File: config.mk
export PLATFORM = ihp-sg13g2
export DESIGN_NAME = alu_seq
export DESIGN_NICKNAME = d
export VERILOG_FILES = /design/src/rtl/alu_pkg.sv /design/src/rtl/alu_iter_unit.sv /design/src/rtl/alu_seq.sv
export SDC_FILE = /design/constraint.sdc
export NUM_CORES = 1
export LEC_CHECK = 0
export BUFFER_PORTS_ARGS = -buffer_cell sg13g2_buf_2
export CORE_MARGIN = 20
export CORE_UTILIZATION = 30
export CTS_CLUSTER_SIZE = 5
export DETAILED_ROUTE_END_ITERATION = 10
export HOLD_SLACK_MARGIN = 0.12
export PLACE_DENSITY = 0.55
export SYNTH_ARGS = -nofsm -noshare
export SYNTH_HDL_FRONTEND = slang
export SYNTH_SLANG_ARGS = --single-unit
File: constraint.sdc
create_clock -name clk -period 2.1 [get_ports clk]
set_input_delay 0.42 -clock clk [delete_from_list [all_inputs] [get_ports clk]]
set_output_delay 0.42 -clock clk [all_outputs]
set_load 0.02 [all_outputs]
File: src/rtl/alu_pkg.sv
// ---------------------------------------------------------------------------
// alu_pkg
// Shared definitions for the sequential ALU slice.
//
// Contents:
//   OP_*     3-bit opcode encodings driven on the ALU select input
//   state_t  control FSM states used by alu_seq
// ---------------------------------------------------------------------------
package alu_pkg;

    // Opcode encodings, matching the decoder's select field.
    localparam logic [2:0] OP_FWD = 3'b000;
    localparam logic [2:0] OP_ADD = 3'b001;
    localparam logic [2:0] OP_AND = 3'b010;
    localparam logic [2:0] OP_OR  = 3'b011;
    localparam logic [2:0] OP_SUB = 3'b100;
    localparam logic [2:0] OP_MUL = 3'b101;
    localparam logic [2:0] OP_SLL = 3'b110;
    localparam logic [2:0] OP_SRA = 3'b111;

    // IDLE: waiting for work.
    // EXEC: iterating a multi-cycle op.
    // FIN:  results just written, done pulse is high.
    typedef enum logic [1:0] {
        IDLE = 2'd0,
        EXEC = 2'd1,
        FIN  = 2'd2
    } state_t;

endpackage

File: src/rtl/alu_iter_unit.sv
// ---------------------------------------------------------------------------
// alu_iter_unit
// Iterative datapath for the multi-cycle ALU operations. It holds the
// shift-add multiplier registers and the one-bit-per-step shifter. The
// control FSM in alu_seq loads it once per operation and then steps it once
// per clock. The "next" outputs show the value the registers take on the
// coming step, so the FSM can capture the final result on the last step edge.
//
// Ports:
//   clk         clock, rising edge
//   rst_n       asynchronous active-low reset
//   load        capture operands (one cycle, on accept)
//   step        advance the multiplier and shifter by one step
//   op          opcode at load time; only SRA vs. SLL matters here
//   data1       multiplicand / shift source
//   data2       multiplier
//   mul_hi_nxt  product high half after the current step
//   mul_lo_nxt  product low half after the current step
//   sh_val_nxt  shift register value after the current step
//   sh_out_nxt  bit shifted out by the current step
// ---------------------------------------------------------------------------
module alu_iter_unit
    import alu_pkg::*;
#(
    parameter int WIDTH = 8
) (
    input  logic             clk,
    input  logic             rst_n,
    input  logic             load,
    input  logic             step,
    input  logic [2:0]       op,
    input  logic [WIDTH-1:0] data1,
    input  logic [WIDTH-1:0] data2,
    output logic [WIDTH-1:0] mul_hi_nxt,
    output logic [WIDTH-1:0] mul_lo_nxt,
    output logic [WIDTH-1:0] sh_val_nxt,
    output logic             sh_out_nxt
);

    logic [WIDTH-1:0] mcand;
    logic [WIDTH-1:0] acc_hi;
    logic [WIDTH-1:0] acc_lo;
    logic [WIDTH-1:0] sh_val;
    logic             sra_mode;
    logic [WIDTH:0]   addend;
    logic [WIDTH:0]   mul_sum;

    // Radix-2 shift-add multiply. {acc_hi, acc_lo} is the 2*WIDTH product
    // register. acc_lo starts as the multiplier, and its LSB decides whether
    // the multiplicand is added into the high half. The (WIDTH+1)-bit sum is
    // then shifted right by one. The sum's carry becomes the new top bit, and
    // the sum's LSB moves into the low half. After WIDTH steps the multiplier
    // has been fully shifted out and the register holds the product.
    always_comb begin
        addend     = acc_lo[0] ? {1'b0, mcand} : '0;
        mul_sum    = {1'b0, acc_hi} + addend;
        mul_hi_nxt = mul_sum[WIDTH:1];
        mul_lo_nxt = {mul_sum[0], acc_lo[WIDTH-1:1]};
    end

    // One-bit shifter. SRA copies the sign bit in from the left. SLL fills
    // with zero from the right. The bit that falls off the end is reported
    // so the last one can become the carry flag.
    always_comb begin
        if (sra_mode) begin
            sh_val_nxt = {sh_val[WIDTH-1], sh_val[WIDTH-1:1]};
            sh_out_nxt = sh_val[0];
        end else begin
            sh_val_nxt = {sh_val[WIDTH-2:0], 1'b0};
            sh_out_nxt = sh_val[WIDTH-1];
        end
    end

    // Operand capture on load, then one update per step. The multiplier and
    // the shifter both advance on every step. Only the datapath matching the
    // latched opcode is read back by the FSM.
    always_ff @(posedge clk or negedge rst_n) begin
        if (!rst_n) begin
            mcand    <= '0;
            acc_hi   <= '0;
            acc_lo   <= '0;
            sh_val   <= '0;
            sra_mode <= 1'b0;
        end else if (load) begin
            mcand    <= data1;
            acc_hi   <= '0;
            acc_lo   <= data2;
            sh_val   <= data1;
            sra_mode <= (op == OP_SRA);
        end else if (step) begin
            acc_hi   <= mul_hi_nxt;
            acc_lo   <= mul_lo_nxt;
            sh_val   <= sh_val_nxt;
        end
    end

endmodule

File: src/rtl/alu_seq.sv
// ---------------------------------------------------------------------------
// alu_seq
// Registered, parametrised ALU that sits between decode and writeback.
// It takes one operation per start handshake. FORWARD, ADD, AND, OR and SUB
// finish on the accepting edge. MUL, SLL and SRA iterate one step per clock
// in alu_iter_unit. On completion the result and flags are registered and
// done pulses for one cycle. The outputs then hold until the next completion.
//
// Ports:
//   clk        clock, rising edge
//   rst_n      asynchronous active-low reset (aborts any operation)
//   start      request; sampled only when busy is low
//   select     opcode (see alu_pkg)
//   data1      operand A / shift source
//   data2      operand B / unsigned shift amount
//   busy       high while a multi-cycle op is iterating
//   done       one-cycle pulse; results valid from this cycle
//   result     result (low half of the product for MUL)
//   result_hi  high half of the MUL product; 0 for other ops
//   zero       result == 0
//   carry      carry / borrow / last shifted-out bit / MUL high half nonzero
//   overflow   signed overflow for ADD/SUB, else 0
//   negative   result MSB
// ---------------------------------------------------------------------------
module alu_seq
    import alu_pkg::*;
#(
    parameter int WIDTH = 8,
    parameter int SHW   = $clog2(WIDTH) + 1
) (
    input  logic             clk,
    input  logic             rst_n,
    input  logic             start,
    input  logic [2:0]       select,
    input  logic [WIDTH-1:0] data1,
    input  logic [WIDTH-1:0] data2,
    output logic             busy,
    output logic             done,
    output logic [WIDTH-1:0] result,
    output logic [WIDTH-1:0] result_hi,
    output logic             zero,
    output logic             carry,
    output logic             overflow,
    output logic             negative
);

    state_t           state;
    state_t           state_nxt;
    logic [SHW-1:0]   count;
    logic [SHW-1:0]   steps;
    logic [2:0]       op_q;
    logic             accept;
    logic             step;
    logic             fin_single;
    logic             fin_iter;
    logic             wr_en;

    logic [WIDTH:0]   add_sum;
    logic [WIDTH:0]   sub_diff;
    logic [WIDTH-1:0] wr_res;
    logic [WIDTH-1:0] wr_hi;
    logic             wr_c;
    logic             wr_v;

    logic [WIDTH-1:0] mul_hi_nxt;
    logic [WIDTH-1:0] mul_lo_nxt;
    logic [WIDTH-1:0] sh_val_nxt;
    logic             sh_out_nxt;

    // Number of iteration steps for the opcode on the inputs. MUL always
    // takes WIDTH steps. Shift amounts are clamped at WIDTH, because further
    // steps could not change an all-zero or all-sign result. Every other
    // opcode takes zero steps and completes on the accepting edge.
    always_comb begin
        steps = '0;
        case (select)
            OP_MUL: steps = SHW'(WIDTH);
            OP_SLL,
            OP_SRA: begin
                if (data2 >= WIDTH'(WIDTH)) begin
                    steps = SHW'(WIDTH);
                end else begin
                    steps = data2[SHW-1:0];
                end
            end
            default: steps = '0;
        endcase
    end

    // Control FSM state register.
    always_ff @(posedge clk or negedge rst_n) begin
        if (!rst_n) begin
            state <= IDLE;
        end else begin
            state <= state_nxt;
        end
    end

    // Next-state and control decode. A request is accepted in IDLE and also
    // in FIN, so a new op can be issued in the same cycle the previous done
    // pulse is visible. While EXEC is active, start is ignored rather than
    // queued. The last step is the one where the counter still reads 1.
    always_comb begin
        state_nxt  = state;
        accept     = 1'b0;
        step       = 1'b0;
        fin_single = 1'b0;
        fin_iter   = 1'b0;
        case (state)
            IDLE,
            FIN: begin
                if (start) begin
                    accept = 1'b1;
                    if (steps == '0) begin
                        fin_single = 1'b1;
                        state_nxt  = FIN;
                    end else begin
                        state_nxt  = EXEC;
                    end
                end else begin
                    state_nxt = IDLE;
                end
            end
            EXEC: begin
                step = 1'b1;
                if (count == SHW'(1)) begin
                    fin_iter  = 1'b1;
                    state_nxt = FIN;
                end
            end
            default: state_nxt = IDLE;
        endcase
    end

    assign busy  = (state == EXEC);
    assign wr_en = fin_single | fin_iter;

    // Step counter and latched opcode. The counter is loaded with the step
    // count on accept and counts down once per EXEC edge.
    always_ff @(posedge clk or negedge rst_n) begin
        if (!rst_n) begin
            count <= '0;
            op_q  <= OP_FWD;
        end else if (accept) begin
            count <= steps;
            op_q  <= select;
        end else if (step) begin
            count <= count - SHW'(1);
        end
    end

    alu_iter_unit #(
        .WIDTH (WIDTH)
    ) u_iter (
        .clk        (clk),
        .rst_n      (rst_n),
        .load       (accept),
        .step       (step),
        .op         (select),
        .data1      (data1),
        .data2      (data2),
        .mul_hi_nxt (mul_hi_nxt),
        .mul_lo_nxt (mul_lo_nxt),
        .sh_val_nxt (sh_val_nxt),
        .sh_out_nxt (sh_out_nxt)
    );

    // Single-cycle arithmetic. The extra top bit gives the carry out for ADD
    // and the borrow for SUB, since a wrapped unsigned subtraction sets it.
    assign add_sum  = {1'b0, data1} + {1'b0, data2};
    assign sub_diff = {1'b0, data1} - {1'b0, data2};

    // Select the values written on completion. An iterative finish takes the
    // post-step values from the iteration unit, so the final step is
    // included. A single-cycle finish decodes the live inputs, because they
    // are accepted on this very edge. Zero-step shifts return data1
    // unchanged with no carry.
    always_comb begin
        wr_res = '0;
        wr_hi  = '0;
        wr_c   = 1'b0;
        wr_v   = 1'b0;
        if (fin_iter) begin
            case (op_q)
                OP_MUL: begin
                    wr_res = mul_lo_nxt;
                    wr_hi  = mul_hi_nxt;
                    wr_c   = |mul_hi_nxt;
                end
                default: begin
                    wr_res = sh_val_nxt;
                    wr_c   = sh_out_nxt;
                end
            endcase
        end else begin
            case (select)
                OP_FWD: wr_res = data2;
                OP_ADD: begin
                    wr_res = add_sum[WIDTH-1:0];
                    wr_c   = add_sum[WIDTH];
                    wr_v   = (data1[WIDTH-1] == data2[WIDTH-1]) &&
                             (add_sum[WIDTH-1] != data1[WIDTH-1]);
                end
                OP_AND: wr_res = data1 & data2;
                OP_OR:  wr_res = data1 | data2;
                OP_SUB: begin
                    wr_res = sub_diff[WIDTH-1:0];
                    wr_c   = sub_diff[WIDTH];
                    wr_v   = (data1[WIDTH-1] != data2[WIDTH-1]) &&
                             (sub_diff[WIDTH-1] != data1[WIDTH-1]);
                end
                default: wr_res = data1;
            endcase
        end
    end

    // Output registers. They change only on a completion edge, so they hold
    // through EXEC. done is high exactly on the cycle after a completion
    // edge. A reset clears them immediately, which also suppresses the done
    // pulse of an aborted operation.
    always_ff @(posedge clk or negedge rst_n) begin
        if (!rst_n) begin
            done      <= 1'b0;
            result    <= '0;
            result_hi <= '0;
            zero      <= 1'b0;
            carry     <= 1'b0;
            overflow  <= 1'b0;
            negative  <= 1'b0;
        end else begin
            done <= wr_en;
            if (wr_en) begin
                result    <= wr_res;
                result_hi <= wr_hi;
                zero      <= (wr_res == '0);
                carry     <= wr_c;
                overflow  <= wr_v;
                negative  <= wr_res[WIDTH-1];
            end
        end
    end

endmodule

---- Word level (Yosys, flattened, before mapping) ----
Index checks and enable logic that the tools add are counted.
word-level totals
  register bits ........................... 63
  bits of input ports ..................... 22
  output and inout port bits .............. 22
  logic and storage cells ................. 84
cells by class
  add/subtract/negate cells ............... 4
  order comparisons ....................... 1
  eq/ne operators ......................... 16
  muxes and demuxes ....................... 35
  bitwise logic cells ..................... 3
  reductions and logical operators ........ 10
operators with widths
  kind                   number
  $mux W8                12
  $pmux W8 S5            1
  $eq A3 B3 Y1 const B   5
  $mux W1                12
  $mux W4                3
  $add A8 B8 Y9          1
  $add A8 B9 Y9          1
  $sub A8 B8 Y9          1
  $and A8 B8 Y8          1
  $ge A8 B4 Y1 const B   1
  $logic_not A8 Y1       1
  $or A8 B8 Y8           1
  $pmux W4 S2            1
  $reduce_or A8 Y1       1
  $eq A3 B2 Y1 const B   2
  $mux W2                3
  $eq A4 B1 Y1 const B   1
  $logic_not A4 Y1       1
  $pmux W1 S2            2
  $pmux W2 S2            1
  $reduce_or A2 Y1       2
  $sub A4 B1 Y4 const B  1
  $eq A3 B1 Y1 const B   1
  $logic_not A3 Y1       1
  9 further kinds        12

---- Depth between registers and ports, before layout ----
  word-level depth ........................ 8
  gate-level depth with buffers ........... 12
  gate-level depth less buffers ........... 9

---- By module ----
A second synthesis with hierarchy kept.
second synthesis, totals
  cell total of the unflattened synthesis .. 621
  area, all modules ....................... 8,517.9 µm²
modules (own cells, without submodules)
  module         instances  cells an instance  area each (µm²)  seq. area each (µm²)
  alu_seq        1          365                4,751.4          1,420.7
  alu_iter_unit  1          256                3,766.5          1,616.6

---- Worst setup path after synthesis ----
OpenSTA, ideal clock, no wires.
  path type ............................... in2reg
  start point ............................. in data1[0]
  end point ............................... reg result[7]
  library setup time ...................... 0.119 ns
  data arrival time ....................... 1.760 ns
  data required time ...................... 1.981 ns
  slack ................................... 0.221 ns
  cell stages on the path ................. 11
  path buffers ............................ 2
  cells stage by stage .................... buf_8 -> a21oi_2 -> a21oi_2 -> a221oi_1 -> or2_1 -> buf_8 -> a21oi_2 -> a221oi_1 -> mux2_1 -> o21ai_1 -> mux2_1
between the ends
  longest elaborated chain between the ends .. 3
  elaborated cells between the ends (all ways) .. 4
  classes of those cells .................. add/sub (2); mux (2)
RTL lines
  item                                                   line                            source
  start, declared                                        alu_seq.sv:35                   input logic [WIDTH-1:0] data1,
  $sub A8 B8 Y9 / $add A8 B8 Y9 (equally long branches)  alu_seq.sv:171, alu_seq.sv:170
  $pmux W8 S5 (*)                                        alu_seq.sv:196                  case (select)
  $mux W8 (*)                                            alu_seq.sv:183                  if (fin_iter) begin
  end signal, assigned                                   alu_seq.sv:233                  result <= wr_res;
  end, declared                                          alu_seq.sv:39                   output logic [WIDTH-1:0] result,
Every way passes the cells marked *; elsewhere a longest branch is shown, timed or not.
A chain may end at the register's enable or synchronous reset.

---- Final worst setup path ----
  start point ............................. reg u_iter.acc_hi[0]
  end point ............................... reg carry
between the ends
  longest elaborated chain between the ends .. 4
RTL lines
  item                    line                 source
  start, declared         alu_iter_unit.sv:41  logic [WIDTH-1:0] acc_hi;
  start signal, assigned  alu_iter_unit.sv:91  acc_hi <= mul_hi_nxt;
  $add A8 B9 Y9           alu_iter_unit.sv:56  mul_sum = {1'b0, acc_hi} + addend;
  $reduce_or A8 Y1        alu_seq.sv:188       wr_c = |mul_hi_nxt;
  $mux W1                 alu_seq.sv:184       case (op_q)
  $mux W1                 alu_seq.sv:183
  end signal, assigned    alu_seq.sv:236       carry <= wr_c;
  end, declared           alu_seq.sv:42        output logic carry,
Every way passes these cells.

==> results.json <==
{
  "synth_top_area_share": 0.357,
  "end_kind": "flip-flop",
  "period_share": 0.871,
  "grt.busiest_layer": "Metal2",
  "grt_util_metal3": 0.0958,
  "clk_pin_slew_ns": 0.03,
  "dr.first_iter.drc_count": 312,
  "tapCellCount": 0,
  "finalSetupTns_ns": 0,
  "fmax_mhz": 547,
  "area.growth.synth_to_final_pct": 12.2,
  "start_util": 0.312,
  "synth_cell_type_count": 36,
  "syn_nets": 640,
  "place_congestion": 0.486,
  "slew-limit-headroom": 0.800,
  "ys_seq_area_frac": 0.357,
  "layout_common_cells": "85 x o21ai_1, 78 x nand2_1, 73 x buf_1",
  "grt_pass1_vias": 4649,
  "die_area_um2": 43500,
  "insertion_delay_ns": 0.30,
  "drv_slew": 0,
  "finalSetupViolCount": 0,
  "row_count": 43,
  "die_width_um": 209,
  "cp_max_fo": 6,
  "use_metal2": 0.167,
  "cts_sinks": 62,
  "route.detailed.drc": 0,
  "rsz0062_at_grt": "false",
  "dr.pass1.iters": 4,
  "peakVddDrop_uv": 11700,
  "seq_area_um2": 3040,
  "netlist_area_um2": 8520,
  "clockRootBuffer": "buf_8",
  "worst_pin_slew_ns": 0.502,
  "drv_fanout": 1,
  "p_total_w": 0.00551,
  "drtAntennaViolNets": 0,
  "period_needed_ns": 1.83,
  "die_h_um": 209,
  "r2r_start": "u_iter.acc_hi[0]",
  "power_density_nw_per_um2": 577,
  "overflow": 0,
  "final_common_cell": "o21ai_1",
  "htreeDepth": 4,
  "synth_area_per_cell_um2": 13.8,
  "antennaDiodeCount": 0,
  "setup_ws_ns": 0.271,
  "pin_count": 44,
  "synth_cells": 618,
  "dp_slack_ns": 0.0103,
  "drv_cap": 0,
  "status": "finished, violations left",
  "hold_viol_final": 0,
  "cts_inserted_buffers": 17,
  "cp.required_ns": 2.27,
  "fillers": 1836,
  "core_um2": 27300,
  "totalWireLength_um": 20200,
  "startpoint_type": "flip-flop",
  "final_util": 0.350,
  "wire_per_inst_um": 28.7,
  "dp.final_hpwl_um": 16100,
  "synth-warning-count": 1,
  "viasPerCell": 6.71,
  "synthTopCellsByArea": "dfrbpq_1 36%, o21ai_1 9.1%, nand2_1 6.6%",
  "critPathKind": "flip-flop to flip-flop",
  "violations": "max-fanout violations",
  "yosysTopAreaCell": "dfrbpq_1",
  "num_vias": 4710,
  "power_leakage_nw": 1150,
  "grt_pass1_wl_um": 31300,
  "cts_tree": "done",
  "cp-startpoint": "u_iter.acc_hi[0]",
  "crit_arrival_ns": 2.00,
  "hp-class": "flip-flop to flip-flop",
  "layout-drive-gt1-share": 0.104,
  "ctsResizeCount": 0,
  "cts_setup_buffers": 0,
  "grt_use_total": 0.0637,
  "multi_input_area_um2": 4620,
  "grt_max_degree": 17,
  "grtUsagemetal4": 0,
  "fin_nets": 724,
  "ys_ff_latch": 62,
  "clock_path_buffers": 2,
  "min_from": "result_hi[1]",
  "cts_hold_buf": 0,
  "antenna_found_initial": 0,
  "skew_ns": 0.00742,
  "portBuffers": 43
}
-- worst paths after layout --
| path | to | slack (ns) | cells past startpoint |
|---|---|---|---|
| worst max register to register | carry | 0.27 | 9 |
| worst min-delay path | result_hi[1] | 0.28 | 2 |
| max in group asynchronous | result[5] | 1.19 | 3 |
| min in group asynchronous | u_iter.acc_lo[1] | 0.36 | 1 |
| worst max-delay path | carry | 0.27 | 9 |
| worst min register to register | result_hi[1] | 0.28 | 2 |
-- final cells by class --
class                   instances  area share
multi-input cells             466       0.483
flip-flops and latches         62       0.318
repair buffers                118      0.0981
clock buffers                  17      0.0784
inverters                      37      0.0220
clock inverters                 2     0.00114
-- registers in the layout, summed over array words and instances (netlist names), 2 cells and up --
signal / count
result_hi: 8
op_q: 3
state: 2
u_iter.acc_hi: 8
result: 8
u_iter.acc_lo: 8
count: 4
u_iter.mcand: 8
u_iter.sh_val: 8
-- cells by family (layout without fill, tap and decap cells) --
group / count (synthesis) / in the layout / synth area share
buffers and inverters: 90 / 174 / 0.102
XOR/XNOR: 21 / 21 / 0.0358
AND/OR/NAND/NOR: 253 / 253 / 0.257
flip-flops: 62 / 62 / 0.357
multiplexers: 20 / 20 / 0.0430
AO/OA/AOI/OAI: 172 / 172 / 0.206
-- layer usage --
layer	vias up	routed length [µm]
Metal5	-	0
Metal4	0	559
Metal3	134	8460
Metal2	2206	11200
Metal1	2370	-
-- synth_stat cells (all sizes together) --
cell type,number
nor2,45
o21ai,85
buf,53
nand3b,4
nand2,79
or2,8
nor4,8
nand2b,16
a221oi,16
or4,2
and2,14
nand3,26
xnor2,14
nand4,11
a21o,11
xor2,7
dfrbpq,62
nor3,15
inv,37
a22oi,27
and3,5
mux2,20
a21oi,33
nor2b,13
and4,3
or3,4
-- critical path, cell delays in order (launching register included) --
cell and delay (ns):
dfrbpq_1 0.23, a21o_1 0.17, a221oi_1 0.24, or3_1 0.20, a221oi_1 0.09, nor3_1 0.17, mux2_1 0.20, xnor2_1 0.14
a221oi_1 0.16, nand3b_1 0.10
-- per-stage QoR --
step | hold slack [ns] | cells | instance area, µm²
2_1_floorplan | 0.260 | 618 | 8520
3_3_place_gp | 0.273 | 683 | 8800
3_5_place_dp | 0.277 | 683 | 8800
4_1_cts | 0.285 | 702 | 9560
5_1_grt | 0.303 | 702 | 9560
6_report | 0.284 | 702 | 9560
-- where the power goes --
| part | switching, W | internal [W] | total (W) |
|---|---|---|---|
| sequential | 0.000240 | 0.00219 | 0.00243 |
| clock | 0.000430 | 0.00114 | 0.00157 |
| combinational | 0.000914 | 0.000594 | 0.00151 |
| total | 0.00158 | 0.00393 | 0.00551 |
Power figures use the tool's default switching activity.
